==> src/rtl/core_pkg.sv <==
// Shared core package: memory sizes, funct3 memory codes,
// arbiter state and grant encodings.
package core_pkg;

  typedef enum logic [1:0] {
    BYTE = 2'b00,
    HALF = 2'b01,
    WORD = 2'b10
  } mem_size_t;

  localparam logic [2:0] F3_LB  = 3'b000;
  localparam logic [2:0] F3_LH  = 3'b001;
  localparam logic [2:0] F3_LW  = 3'b010;
  localparam logic [2:0] F3_LBU = 3'b100;
  localparam logic [2:0] F3_LHU = 3'b101;
  localparam logic [2:0] F3_SB  = 3'b000;
  localparam logic [2:0] F3_SH  = 3'b001;
  localparam logic [2:0] F3_SW  = 3'b010;

  typedef enum logic [2:0] {
    IDLE = 3'b001,
    BUS  = 3'b010,
    RESP = 3'b100
  } arb_state_t;

  typedef enum logic {
    GRANT_FETCH = 1'b0,
    GRANT_DATA  = 1'b1
  } grant_t;

endpackage

==> src/rtl/core_lane_align.sv <==
// Byte-lane steering: sel, write replication, misalign
// detection and load extraction with zero/sign extension.
module core_lane_align
  import core_pkg::*;
(
  input  logic [1:0]  off,
  input  logic [1:0]  size,
  input  logic        sgn,
  input  logic [31:0] wdata,
  input  logic [31:0] rdata,
  output logic [3:0]  sel,
  output logic [31:0] wdat,
  output logic        misalign,
  output logic [31:0] ldata
);

  logic [31:0] sh;

  assign sh = rdata >> {off, 3'b000};

  always_comb begin
    sel      = 4'b0000;
    wdat     = 32'h0;
    misalign = 1'b1;
    ldata    = 32'h0;
    unique case (size)
      BYTE: begin
        sel      = 4'b0001 << off;
        wdat     = {4{wdata[7:0]}};
        misalign = 1'b0;
        ldata    = {{24{sgn & sh[7]}}, sh[7:0]};
      end
      HALF: begin
        sel      = 4'b0011 << {off[1], 1'b0};
        wdat     = {2{wdata[15:0]}};
        misalign = off[0];
        ldata    = {{16{sgn & sh[15]}}, sh[15:0]};
      end
      WORD: begin
        sel      = 4'b1111;
        wdat     = wdata;
        misalign = |off;
        ldata    = rdata;
      end
      default: begin
        misalign = 1'b1;
      end
    endcase
  end

endmodule

==> src/rtl/core_mem_arbiter.sv <==
// Shares one Wishbone classic master between instruction
// fetch and load/store, with lane steering and bus timeout.
module core_mem_arbiter
  import core_pkg::*;
#(
  parameter int unsigned TIMEOUT_CYCLES = 255,
  parameter bit          DATA_PRIORITY  = 1'b1
) (
  input  logic        clk_in,
  input  logic        reset_in,
  input  logic        fetch_req_in,
  input  logic [31:0] fetch_addr_in,
  output logic        fetch_done_out,
  output logic        fetch_err_out,
  output logic [31:0] fetch_data_out,
  input  logic        data_req_in,
  input  logic        data_we_in,
  input  logic [31:0] data_addr_in,
  input  logic [1:0]  data_size_in,
  input  logic        data_signed_in,
  input  logic [31:0] data_wdata_in,
  output logic        data_done_out,
  output logic        data_err_out,
  output logic [31:0] data_rdata_out,
  output logic        wb_cyc_out,
  output logic        wb_stb_out,
  output logic        wb_we_out,
  output logic [31:0] wb_adr_out,
  output logic [3:0]  wb_sel_out,
  output logic [31:0] wb_dat_out,
  input  logic [31:0] wb_dat_in,
  input  logic        wb_ack_in,
  input  logic        wb_err_in
);

  localparam logic [31:0] TO_LAST = 32'(TIMEOUT_CYCLES - 1);

  arb_state_t  state;
  grant_t      gnt;
  logic [31:0] adr_q;
  logic [1:0]  size_q;
  logic        sgn_q;
  logic        we_q;
  logic [31:0] wdat_q;
  logic [31:0] cnt;
  logic        err_q;
  logic [31:0] fdata_q;
  logic [31:0] rdata_q;

  logic        idle;
  logic        bus;
  logic        resp;
  logic        any_req;
  logic        pick_data;

  logic [31:0] in_adr;
  logic [1:0]  in_size;
  logic        in_sgn;
  logic        in_we;
  logic [31:0] in_wdat;

  logic [3:0]  sel;
  logic [31:0] wdat;
  logic        mis;
  logic [31:0] ldata;

  assign idle = (state == IDLE);
  assign bus  = (state == BUS);
  assign resp = (state == RESP);

  assign any_req   = fetch_req_in | data_req_in;
  assign pick_data = data_req_in & (DATA_PRIORITY | ~fetch_req_in);

  always_comb begin
    if (pick_data) begin
      in_adr  = data_addr_in;
      in_size = data_size_in;
      in_sgn  = data_signed_in;
      in_we   = data_we_in;
      in_wdat = data_wdata_in;
    end else begin
      in_adr  = fetch_addr_in;
      in_size = WORD;
      in_sgn  = 1'b0;
      in_we   = 1'b0;
      in_wdat = 32'h0;
    end
  end

  // In IDLE the aligner judges the incoming winner; afterwards it
  // works on the latched transfer so bus signals stay stable.
  core_lane_align u_align (
    .off      (idle ? in_adr[1:0] : adr_q[1:0]),
    .size     (idle ? in_size : size_q),
    .sgn      (idle ? in_sgn : sgn_q),
    .wdata    (idle ? in_wdat : wdat_q),
    .rdata    (wb_dat_in),
    .sel      (sel),
    .wdat     (wdat),
    .misalign (mis),
    .ldata    (ldata)
  );

  always_ff @(posedge clk_in) begin
    if (!reset_in) begin
      state   <= IDLE;
      gnt     <= GRANT_FETCH;
      adr_q   <= 32'h0;
      size_q  <= 2'b00;
      sgn_q   <= 1'b0;
      we_q    <= 1'b0;
      wdat_q  <= 32'h0;
      cnt     <= 32'h0;
      err_q   <= 1'b0;
      fdata_q <= 32'h0;
      rdata_q <= 32'h0;
    end else begin
      unique case (state)
        IDLE: begin
          if (any_req) begin
            gnt    <= pick_data ? GRANT_DATA : GRANT_FETCH;
            adr_q  <= in_adr;
            size_q <= in_size;
            sgn_q  <= in_sgn;
            we_q   <= in_we;
            wdat_q <= in_wdat;
            cnt    <= 32'h0;
            err_q  <= mis;
            state  <= mis ? RESP : BUS;
          end
        end
        BUS: begin
          if (wb_err_in) begin
            err_q <= 1'b1;
            state <= RESP;
          end else if (wb_ack_in) begin
            err_q <= 1'b0;
            state <= RESP;
            if (gnt == GRANT_FETCH) begin
              fdata_q <= ldata;
            end else if (!we_q) begin
              rdata_q <= ldata;
            end
          end else if (TIMEOUT_CYCLES != 0 && cnt == TO_LAST) begin
            err_q <= 1'b1;
            state <= RESP;
          end else begin
            cnt <= cnt + 32'd1;
          end
        end
        RESP: begin
          state <= IDLE;
        end
        default: begin
          state <= IDLE;
        end
      endcase
    end
  end

  assign wb_cyc_out = bus;
  assign wb_stb_out = bus;
  assign wb_we_out  = bus & we_q;
  assign wb_adr_out = bus ? {adr_q[31:2], 2'b00} : 32'h0;
  assign wb_sel_out = bus ? sel : 4'b0000;
  assign wb_dat_out = bus ? wdat : 32'h0;

  assign fetch_done_out = resp & (gnt == GRANT_FETCH);
  assign fetch_err_out  = fetch_done_out & err_q;
  assign fetch_data_out = fdata_q;
  assign data_done_out  = resp & (gnt == GRANT_DATA);
  assign data_err_out   = data_done_out & err_q;
  assign data_rdata_out = rdata_q;

endmodule

==> config.mk <==
export PLATFORM = asap7
export DESIGN_NAME = core_mem_arbiter
export DESIGN_NICKNAME = d
export VERILOG_FILES = /design/src/rtl/core_pkg.sv /design/src/rtl/core_lane_align.sv /design/src/rtl/core_mem_arbiter.sv
export SDC_FILE = /design/constraint.sdc
export NUM_CORES = 1
export LEC_CHECK = 0
export BUFFER_PORTS_ARGS = -buffer_cell BUFx3_ASAP7_75t_R
export CAP_MARGIN = 10
export CORE_AREA = 1 1 16.6 16.8
export CORNER = TC
export CTS_CLUSTER_DIAMETER = 10
export DETAILED_ROUTE_END_ITERATION = 16
export DIE_AREA = 0 0 17.6 17.8
export GPL_TIMING_DRIVEN = 0
export PLACE_DENSITY_LB_ADDON = 0.12
export SYNTH_ARGS = -nofsm -noshare
export SYNTH_HDL_FRONTEND = slang
export SYNTH_HIERARCHICAL = 1
export SYNTH_MINIMUM_KEEP_SIZE = 0
export SYNTH_SLANG_ARGS = --single-unit
==> constraint.sdc <==
# times in ps, capacitances in fF
create_clock -name clk_in -period 1020 [get_ports clk_in]
set_clock_uncertainty 15 [all_clocks]
set_input_delay 51 -clock clk_in [delete_from_list [all_inputs] [get_ports clk_in]]
set_output_delay 51 -clock clk_in [all_outputs]
set_load 0.5 [all_outputs]
# Word level (Yosys, flattened, before mapping)
# Cells that the tools add are included.
[word_totals] register_bits=169 latch_bits=0 ram_bits=0 romBits=0 inputBits=138 out_inout_bits=139 elab_cells=79 n_memories=0
[op_classes] add_sub_neg=1 n_mul=0 div_mod_pow=0 order_cmp=0 eq_ne=11 n_shift=3 mux=33 n_bitwise=11 reduce_logical=9
[op_table] cell="2-to-1 mux 32 bit" count=9
[op_table] cell="one-hot mux 32 bit (3 select lines)" count=2
[op_table] cell="one-hot mux 32 bit (2 select lines)" count=1
[op_table] cell="adder 32 x 1 -> 32 bit, second input constant" count=1
[op_table] cell="equality test 32 x 8 -> 1 bit, second input constant" count=1
[op_table] cell=">> shifter 32 x 5 -> 16 bit" count=1
[op_table] cell="2-to-1 mux 3 bit" count=5
[op_table] cell="one-hot mux 4 bit (3 select lines)" count=1
[op_table] cell="AND reduction 5 bit" count=2
[op_table] cell="2-to-1 mux 1 bit" count=8
[op_table] cell="AND 1 bit" count=7
[op_table] cell="2-to-1 mux 2 bit" count=3
[op_table] cell="!= test 2 bit, second input constant" count=3
[op_table] cell="one-hot mux 3 bit (2 select lines)" count=1
[op_table] cell="2-to-1 mux 4 bit" count=1
[op_table] cell="!= test 4 x 3 -> 1 bit, second input constant" count=1
[op_table] cell="AND reduction 2 bit" count=2
[op_table] cell="AND reduction 4 bit" count=1
[op_table] cell="left shift 1 x 2 -> 4 bit, first input constant" count=1
[op_table] cell="left shift 2 x 2 -> 4 bit, first input constant" count=1
[op_table] cell="equality test 3 x 1 -> 1 bit, second input constant" count=1
[op_table] cell="equality test 3 x 2 -> 1 bit, second input constant" count=1
[op_table] cell="equality test 3 bit, second input constant" count=1
[op_table] cell="NOT 1 bit" count=3
[op_table] cell="10 further kinds" count=10

# Longest topological paths before layout
# Gate-level depths: netlist of run 1.
[logic_depth] ltp_word=7 ltp_mapped=13

# Modules after synthesis
# Netlist of run 1, hierarchy kept.
[modules_own_cells] mod="core_mem_arbiter" instances=1 cells_per_inst=1002 area_each_um2=124.061 seq_area_each_um2=49.280
[modules_own_cells] mod="core_lane_align" instances=1 cells_per_inst=171 area_each_um2=17.044 seq_area_each_um2=0.000

# Worst setup path after synthesis of run 1
# Ideal clock, no wire load.
[synth_path] kind="register -> register" startpoint="register state[0]" endpoint="register rdata_q[10], in the netlist data_rdata_out[10]" arrival_ps=394.6 path_slack_ps=590.3 stages_incl_launch_ff=13 path_buffers=3 period_less_slack_ps=429.7 path_cell_list="DFFHQNx1 > INVx1 > AND3x1 > AND2x2 > BUFx2 > AOI22x1 > BUFx2 > INVx1 > BUFx2 > AND2x2 > AO21x1 > AO221x1 > OA211x2"
[synth_via] elab_chain_cells=5 word_cells_on_any_way=12
[synth_rtl] element="start: declaration" line="core_mem_arbiter.sv:38" text="arb_state_t state;"
[synth_rtl] element="start signal: assignment" line="core_mem_arbiter.sv:129" text="state <= mis ? RESP : BUS;"
[synth_rtl] element="equality test 3 x 1 -> 1 bit *" line="core_mem_arbiter.sv:67" text="assign idle = (state == IDLE);"
[synth_rtl] element="2-to-1 mux 2 bit" line="core_mem_arbiter.sv:93" text=".off (idle ? in_adr[1:0] : adr_q[1:0]),"
[synth_rtl] element=">> shifter 32 x 5 -> 16 bit" line="core_lane_align.sv:19" text="assign sh = rdata >> {off, 3'b000};"
[synth_rtl] element="AND 1 bit" line="core_lane_align.sv:31" text="ldata = {{24{sgn & sh[7]}}, sh[7:0]};"
[synth_rtl] element="one-hot mux 32 bit (3 select lines) *" line="core_lane_align.sv:26" text="unique case (size)"
[synth_rtl] element="via ldata[10]" line="core_mem_arbiter.sv:65" text="logic [31:0] ldata;"
[synth_rtl] element="end signal: assignment" line="core_mem_arbiter.sv:142" text="rdata_q <= ldata;"
[synth_rtl] element="end: declaration" line="core_mem_arbiter.sv:48" text="logic [31:0] rdata_q;"
# Mark *: on every way through the listed nets, which the timed path passes. The rest lies on a longest branch.
# A chain may end at the register's enable or synchronous reset.

# Worst setup path after layout of run 1
[layout_path] startpoint="register state[0]" endpoint="output port wb_dat_out[30]"
[layout_via] elab_chain_cells=5 word_cells_on_any_way=9
[layout_rtl] element="equality test 3 x 1 -> 1 bit *" line="core_mem_arbiter.sv:67"
[layout_rtl] element="2-to-1 mux 2 bit" line="core_mem_arbiter.sv:94" text=".size (idle ? in_size : size_q),"
[layout_rtl] element="equality test 2 bit, or another cell as far along" line="core_lane_align.sv:26"
[layout_rtl] element="one-hot mux 32 bit (3 select lines) *" line="core_lane_align.sv:26"
[layout_rtl] element="via wdat[30]" line="core_mem_arbiter.sv:63" text="logic [31:0] wdat;"
[layout_rtl] element="2-to-1 mux 32 bit *" line="core_mem_arbiter.sv:166" text="assign wb_dat_out = bus ? wdat : 32'h0;"
[layout_rtl] element="end: declaration" line="core_mem_arbiter.sv:30" text="output logic [31:0] wb_dat_out,"
# Marks and branches as above.

==> results of run 1 <==
==> flip-flops by register name, indices dropped and copies added, names as in the netlist <==
register / count
state: 3
wdat_q: 32
cnt: 32
fetch_data_out: 32
err_q: 1
data_rdata_out: 32
gnt: 1
adr_q: 32
sgn_q: 1
size_q: 2
we_q: 1
==> worst min-delay path by stage <==
stage	from	endpoint	slack [ps]
finish	wb_dat_in[5]	fetch_data_out[5]	4
global placement	size_q[1]	size_q[1]	46
CTS	fetch_addr_in[2]	adr_q[2]	0.6
floorplan	cnt[20]	cnt[20]	44
global route	wb_dat_in[3]	fetch_data_out[3]	0.8
detailed placement	size_q[1]	size_q[1]	46
==> cell usage in the layout, fill, tap and decap left out, drive strengths merged <==
cell type and n:
AO22 68, OA21 19, OA211 107, INV 131, NOR3 3, AND2 164
AO21 109, AOI221 1, AOI22 3, OR5 6, AO221 8, OR2 12
TIELO 2, CKINVDC 1, AND3 12, AO32 39, AND5 4, AND4 8
NAND3 2, AOI21 3, DFFHQN 169, NOR2 43, OAI21 17, AOI211 3
OR4 17, OR3 21, NAND2 109, BUF 464, XOR2 1
==> metal layers <==
layer	share of wire, %	vias to the layer above	global-route usage (%)
M7	0	-	0
M6	0	0	0
M5	5.0	4	4.70
M4	13	219	3.28
M3	48	988	28.8
M2	34	6455	32.6
M1	-	4795	-
==> kinds of logic after synthesis <==
group | after synthesis | synth area share [%]
XOR/XNOR | 1 | 0.114
flip-flops | 169 | 34.9
other | 1 | 0.0310
AND/OR/NAND/NOR | 401 | 25.6
AO/OA/AOI/OAI | 377 | 29.9
buffers and inverters | 224 | 9.37
==> power by group through the flow <==
stage               Combinational (mW)  Sequential, mW  Clock (mW)
finish                           0.454           0.263       0.193
global route                     0.472           0.264       0.199
CTS                              0.448           0.263       0.193
detailed placement               0.442           0.271           0
global placement                 0.438           0.270           0
floorplan                        0.363           0.269           0
==> worst max-delay path: stages (launching register included) <==
cell and delay [ps]:
DFFHQNx1 61, INVx1 27, AND3x1 59, AND2x2 49, BUFx2 39, AOI22x1 15
BUFx2 31, INVx1 15, BUFx2 33, BUFx2 37, AND2x2 26, AO21x1 19
AND2x2 21, BUFx3 16
==> what timing repair did <==
| item | 4_1_cts | 5_1_grt |
|---|---|---|
| hold buffers | 66 | 1 |
| setup buffers | 0 | 0 |
| hold endpoints to repair | 65 | 1 |
==> metrics by stage <==
step                area, sq um  utilization [%]  power, mW  cells
floorplan                   141                -      0.633   1174
global route                180             73.7      0.935   1662
detailed placement          168             69.2      0.712   1563
CTS                         179             73.7      0.905   1661
finish                      180             73.7      0.911   1662
global placement            168             69.2      0.708   1563
==> area by class of cell <==
cell class	instances	area, sq um	area share [%]
clock inverter	7	0.962	0.536
sequential	169	49.3	27.5
inverter	125	5.53	3.08
tie	2	0.0875	0.0487
clock buffer	25	5.25	2.92
timing repair buffer	340	28.8	16.0
buffer	99	7.70	4.29
tap	116	3.38	1.88
multi-input combinational	779	78.6	43.8
==> results.cfg, run 1 <==
[status]
outcome = complete, no violations

[setup_path]
crit_arrival_ps = 537
crit_fanout = 10
cp-end-kind = output port
crit_start = state[0]
r2r_cells = 12
reg2reg_slack_ps = 515
critPathKind = reg -> out
r2r-start = state[0]
crit_path_end = wb_dat_out[30]
crit_required_ps = 954
reg2reg_to = data_rdata_out[10]
start_kind = register

[sta]
fin_crit_sh_pct = 59.1
whs_ps = 3.68
fmax_mhz = 1660
worst_slew_pin_slew_ps = 102
rsz0062_at_grt = no
finalSetupTns_ps = 0
relSlewSlack_pct = 68.1
hold_viol_final = 0
finalSetupViolations = 0
slew_viol_final = 0
fin_ws_ps = 417
fin_crit_ps = 603

[cts]
cts_buffer_depth = 2
cts_max_level = 4
insertion_delay_ps = 86
cts-root-buf = BUFx4
numCtsBuffers = 17
cts_resized = 0
clkTransAtPathRegs_ps = 20
cts_tree = built
clock-sinks = 169

[yosys]
synth_common_cells = 169 x DFFHQNx1, 164 x AND2x2, 122 x INVx1
async_flop_share_pct = 0
ys_seq_elements = 169
synth_largest_area_cell = DFFHQNx1
ys_seq_area_share_pct = 34.9
yosysWarnings = 33
synth_area_leaders = DFFHQNx1 35%, AND2x2 10%, OA211x2 8.8%
synth_cell_type_count = 35
syn_inst = 1173
syn_area_per_cell_sq_um = 0.120
ys.flop_type = DFFHQNx1
synth_most_common_cell = DFFHQNx1
syn_area_sq_um = 141
synth_top_area_share_pct = 34.9

[routing]
dr_wl_m3_mm = 1.81
m2_length_mm = 1.30
post-route-drc-count = 0
drtPass1Iterations = 4
via_count = 12500
route.m4.wl_um = 487
routed_wl_mm = 3.78
viasPerCell = 7.50
wl_per_cell_um = 2.28
detail-route-antenna-nets = 0
drtIter0Drc = 287

[power_and_ir_drop]
p_per_area_nw_per_um2 = 5070
clkPwrFrac_pct = 21.2
ir_worst_vdd_mv = 2.53
power.leakage_nw = 184
p_comb_share_pct = 49.9
p_sw_uw = 340
pwr-share-seq_pct = 28.9
p_int_uw = 570
swShare_pct = 37.4

[floorplan]
num_rows = 58
core-area_sq_um = 244
die_w_um = 17.6
dieArea_sq_um = 313
start_util_pct = 57.9
io_pins = 277
die_y_um = 17.8

[global_routing]
track_usage_pct = 14.2
grt_pass1_vias = 11400
grt_max_degree = 17
grt_pass1_wl_mm = 5.73
overflow = 0

[layout]
num_antenna_cells = 0
area_growth_syn_to_layout_pct = 27.2
finalNetCount = 1671
fill_cells = 1328
drive_gt1_share_pct = 51.0

[place]
port_buffers = 273
dp_hpwl_mm = 2.85
dp_slack_ps = 520
place_congestion = 0.600

[run]
cap_violations = 0

[hold_path]
worstHoldPathType = in -> reg
hold_depth = 3
No activity file was read; power rests on OpenSTA's default activity.
==> run 2, diff against run 1 <==
--- a/config.mk
+++ b/config.mk
@@ -7,11 +7,11 @@
 export LEC_CHECK = 0
 export BUFFER_PORTS_ARGS = -buffer_cell BUFx3_ASAP7_75t_R
 export CAP_MARGIN = 10
-export CORE_AREA = 1 1 16.6 16.8
+export CORE_AREA = 1 1 17.2 17.4
 export CORNER = TC
 export CTS_CLUSTER_DIAMETER = 10
 export DETAILED_ROUTE_END_ITERATION = 16
-export DIE_AREA = 0 0 17.6 17.8
+export DIE_AREA = 0 0 18.2 18.4
 export GPL_TIMING_DRIVEN = 0
 export PLACE_DENSITY_LB_ADDON = 0.12
 export SYNTH_ARGS = -nofsm -noshare
==> constraint.sdc (replaced) <==
# times in ps, capacitances in fF
create_clock -name clk_in -period 575 [get_ports clk_in]
set_clock_uncertainty 15 [all_clocks]
set_input_delay 28.75 -clock clk_in [delete_from_list [all_inputs] [get_ports clk_in]]
set_output_delay 28.75 -clock clk_in [all_outputs]
set_load 0.5 [all_outputs]
==> run 2 against run 1 <==
Non-clock buffer count increased by 161. Via count increased by 6.6%. Design area is 6.5% higher. Cell count rose by 9.9%.
==> results.cfg, run 2 (same netlist as run 1, synthesis figures left out) <==
[place]
place_congestion = 0.599
dp_hpwl_mm = 2.89
port_buffers = 273
dp_slack_ps = 78.6

[global_routing]
overflow = 0
grt_pass1_wl_mm = 6.10
grt_max_degree = 17
track_usage_pct = 14.1
grt_pass1_vias = 12200

[sta]
hold_viol_final = 0
fin_crit_sh_pct = 95.9
fin_crit_ps = 551
worst_slew_pin_slew_ps = 104
finalSetupTns_ps = 0
fmax_mhz = 1810
finalSetupViolations = 0
slew_viol_final = 0
rsz0062_at_grt = no
relSlewSlack_pct = 67.5
fin_ws_ps = 23.8

[layout]
fill_cells = 1384
finalNetCount = 1832
num_antenna_cells = 0
final_common_cell = BUFx2
final_cell_mix = 322 x BUFx2, 273 x BUFx3, 169 x DFFHQNx1, 163 x AND2x2, 122 x INVx1
area_growth_syn_to_layout_pct = 35.5
multi_input_area_sq_um = 78.6
regArea_sq_um = 49.3
drive_gt1_share_pct = 55.7

[power_and_ir_drop]
ir_worst_vdd_mv = 3.60
p_per_area_nw_per_um2 = 8390
p_sw_uw = 619
p_int_uw = 986
pwr-share-seq_pct = 29.1
p_comb_share_pct = 52.0
power.leakage_nw = 194
swShare_pct = 38.6
clkPwrFrac_pct = 18.9

[run]
cap_violations = 0

[cts]
clkTransAtPathRegs_ps = 20
clock-sinks = 169
cts-root-buf = BUFx4
numCtsBuffers = 17
cts_max_level = 4
insertion_delay_ps = 86
cts_setup_buffers = 0
cts_tree = built
cts_buffer_depth = 2

[setup_path]
path_cells = INVx1 -> AND3x2 -> AND2x4 -> BUFx2 -> AOI22x1 -> BUFx2 -> INVx1 -> BUFx2 -> BUFx2 -> AND2x2 -> AO21x1 -> AND2x2 -> BUFx3
crit_required_ps = 531
crit_cells = 13
start_kind = register
crit_buf_inv = 7
crit_path_frequent_cell = BUFx2
cpMaxStageDelayCell = DFFHQNx1
cp_top_family = buffers and inverters
crit_arrival_ps = 507
r2r_cells = 12
cp-end-kind = output port
cpPeakStageDelay_ps = 61
crit_fanout = 10
critPathKind = reg -> out

[hold_path]
hold_depth = 5
worstHoldPathType = in -> reg

[status]
outcome = complete, no violations

[routing]
m2_length_mm = 1.36
routed_wl_mm = 4.02
highest_layer = M7
via_count = 13300
post-route-drc-count = 0
dr_wl_m3_mm = 1.95
viasPerCell = 7.27
detail-route-antenna-nets = 0
wl_per_cell_um = 2.20
route.m4.wl_um = 492
drtPass1Iterations = 4
drtIter0Drc = 284

[floorplan]
start_util_pct = 53.9
io_pins = 277
dieArea_sq_um = 335
core-area_sq_um = 262
die_y_um = 18.4
die_w_um = 18.2
num_rows = 60
run 2: cell types whose count changed in the layout (fill, tap and decap cells not counted), moves of 2 or more:
| cell | before | now |
|---|---|---|
| BUFx2 | 162 | 322 |
| BUFx10 | 20 | 18 |
| BUFx24 | 2 | 0 |
| CKINVDCx6p67 | 0 | 2 |
| INVx3 | 2 | 4 |
run 2: path summary, 6_finish.rpt:
path,slack [ps],start,to
max,24,state[0],wb_dat_out[14]
min,3,data_wdata_in[15],wdat_q[15]
max reg2reg,100,state[0],fetch_data_out[10]
min reg2reg,49,cnt[20],cnt[20]
run 2: layout make-up:
class                      count  share of cell area [%]
timing repair buffer         501                    21.2
multi-input combinational    779                    41.1
tie                            2                  0.0457
inverter                     125                    2.89
tap                          120                    1.83
clock buffer                  20                    2.04
buffer                        99                    4.03
clock inverter                12                    1.11
sequential                   169                    25.8
run 2: timing repair:
item,in CTS,in global routing
hold buffers,214,14
hold endpoints to repair,134,18
setup endpoints to repair,0,14
resized for setup,0,2
run 2: through the flow:
stage	util (%)	instance area (sq um)	hold slack [ps]	cells	total power [mW]
global placement	64.4	169	46.5	1567	1.26
global route	73.1	191	0.108	1827	1.65
CTS	72.7	190	0.115	1813	1.59
floorplan	-	141	31.2	1174	1.12
finish	73.1	191	2.86	1827	1.61
detailed placement	64.4	169	46.7	1567	1.27
run 2: power by group through the flow:
stage	combinational [mW]	sequential (mW)	clock (mW)
3_3_place_gp	0.782	0.480	0
4_1_cts	0.820	0.467	0.304
2_1_floorplan	0.645	0.477	0
3_5_place_dp	0.787	0.480	0
5_1_grt	0.867	0.469	0.314
6_report	0.834	0.467	0.304
run 2: worst reg2reg max path: cells and delay by family (launching register included):
family	cells	stage delay, ps
AO/OA/AOI/OAI	4	122
AND/OR/NAND/NOR	3	121
buffers and inverters	5	142
flip-flops	1	61
run 2: per-layer routing:
metal  global-route usage [%]  up-vias
M7                      0.168        -
M6                          0        2
M5                       4.93        2
M4                       3.23      207
M3                       28.7     1012
M2                       31.9     6941
M1                          -     5117
==> run 3, diff against run 2 <==
--- a/config.mk
+++ b/config.mk
@@ -7,11 +7,11 @@
 export LEC_CHECK = 0
 export BUFFER_PORTS_ARGS = -buffer_cell BUFx3_ASAP7_75t_R
 export CAP_MARGIN = 10
-export CORE_AREA = 1 1 17.2 17.4
+export CORE_AREA = 1 1 25.4 15.9
 export CORNER = TC
 export CTS_CLUSTER_DIAMETER = 10
 export DETAILED_ROUTE_END_ITERATION = 16
-export DIE_AREA = 0 0 18.2 18.4
+export DIE_AREA = 0 0 26.4 16.9
 export GPL_TIMING_DRIVEN = 0
 export PLACE_DENSITY_LB_ADDON = 0.12
 export SYNTH_ARGS = -nofsm -noshare
==> run 3 against run 2 <==
Power grew 7.0%. Utilization shrank 19 points. Worst setup slack worse by 0.28 ps. Sequential cell count stayed put. Cell count decreased by 2.4%. Die area grew 33%. Clock power is 34% higher. Critical path depth unchanged. Wire length grew 12%. Sequential power barely moved. Critical endpoint is now wb_dat_out[30].
==> results.cfg, run 3 (same netlist as run 1, synthesis figures left out) <==
[run]
cap_violations = 0

[place]
port_buffers = 273
dp.cells = 1555
dp_hpwl_mm = 3.38
dpl-instance-area_sq_um = 168
dp_slack_ps = 68.5
place_congestion = 0.588

[setup_path]
cpPeakStageDelay_ps = 62
r2r-start = state[0]
crit_path_frequent_cell = BUFx2
crit_required_ps = 531
reg2reg_to = fetch_data_out[12]
r2r_cells = 12
start_kind = register
path_cells = INVx1 -> AND3x4 -> AND2x4 -> BUFx2 -> AOI22x1 -> BUFx2 -> INVx1 -> BUFx2 -> BUFx2 -> AND2x2 -> AO21x1 -> AND2x2 -> BUFx3
cp-end-kind = output port
crit_fanout = 10
cpMaxStageDelayCell = DFFHQNx1
critPathKind = reg -> out
crit_start = state[0]
crit_arrival_ps = 508
reg2reg_slack_ps = 99

[floorplan]
die_y_um = 16.9
core-area_sq_um = 355
die_w_um = 26.4
num_rows = 54
io_pins = 277
dieArea_sq_um = 446
start_util_pct = 39.7

[cts]
clkTransAtPathRegs_ps = 14
insertion_delay_ps = 85
cts_max_level = 4
clock-sinks = 169
cts_tree = built
cts-root-buf = BUFx8
cts_buffer_depth = 2
numCtsBuffers = 17

[layout]
final_common_cell = BUFx2
drive_gt1_share_pct = 54.9
num_antenna_cells = 0
stdcell_count = 1783
postLayoutCoreUtil_pct = 53.9
final_cell_mix = 290 x BUFx2, 273 x BUFx3, 169 x DFFHQNx1, 163 x AND2x2, 122 x INVx1
finalNetCount = 1800
area_growth_syn_to_layout_pct = 35.6
stdcell_area_sq_um = 191

[global_routing]
grt_max_degree = 18
grt_pass1_vias = 12100
track_usage_pct = 12.0
overflow = 0
grt_pass1_wl_mm = 6.69

[power_and_ir_drop]
p_per_area_nw_per_um2 = 8980
ir_worst_vdd_mv = 3.77
finalPower_mw = 1.72
power.leakage_nw = 196

[sta]
whs_ps = 3.01
finalSetupTns_ps = 0
relSlewSlack_pct = 66.7
slew_viol_final = 0
rsz0062_at_grt = no
fin_crit_ps = 551
worst_slew_pin_slew_ps = 107
hold_viol_final = 0
finalSetupViolations = 0
fmax_mhz = 1810
fin_crit_sh_pct = 95.9
fin_ws_ps = 23.6

[routing]
via_count = 13300
route.m4.wl_um = 489
m2_length_mm = 1.91
viasPerCell = 7.49
drtIter0Drc = 301
detail-route-antenna-nets = 0
routed_wl_mm = 4.51
wl_per_cell_um = 2.53
post-route-drc-count = 0
dr_wl_m3_mm = 1.92
drtPass1Iterations = 4

[hold_path]
hold_depth = 5
worstHoldPathType = in -> reg
min-delay-start = data_wdata_in[15]
min_to = wdat_q[15]

[status]
outcome = complete, no violations
## run 3: worst max-delay path: cells and delay by family (launching register included)
kind	cells	cell delay, ps
flip-flops	1	62
buffers and inverters	7	194
AND/OR/NAND/NOR	4	123
AO/OA/AOI/OAI	2	41
## run 3: worst max-delay path by stage
stage / endpoint / slack, ps / depth (start not counted)
after floorplan: data_rdata_out[10] / 145 / 12
after global placement: data_rdata_out[10] / 69 / 12
after detailed placement: fetch_data_out[10] / 68 / 12
after CTS: wb_dat_out[30] / 6 / 13
after global routing: wb_dat_out[30] / 7 / 13
final: wb_dat_out[30] / 24 / 13
## run 3: layout make-up
type / count / area, sq um
inverters: 125 / 5.53
tie cells: 2 / 0.0875
clock buffers: 18 / 5.74
multi-input cells: 779 / 78.7
plain buffers: 99 / 7.70
flip-flops and latches: 169 / 49.3
fillers: 1929 / 164
clock inverters: 14 / 2.95
well taps: 108 / 3.15
repair buffers: 469 / 38.2
## run 3: where the power goes
group / internal, mW / switching (mW)
clock: 0.230 / 0.176
sequential: 0.437 / 0.0328
combinational: 0.394 / 0.447
## run 3: layer usage
metal / part of all wire [%] / global-route usage, %
M2: 42 / 30.4
M3: 43 / 21.7
M4: 11 / 3.54
M5: 4.3 / 3.13
M6: 0 / 0
M7: 0 / 0
## run 3: what timing repair did
item / 4_1_cts / 5_1_grt
resized for setup: 1 / 2
setup endpoints to repair: 6 / 6
hold buffers: 194 / 2
setup buffers: 0 / 0
hold endpoints to repair: 134 / 1
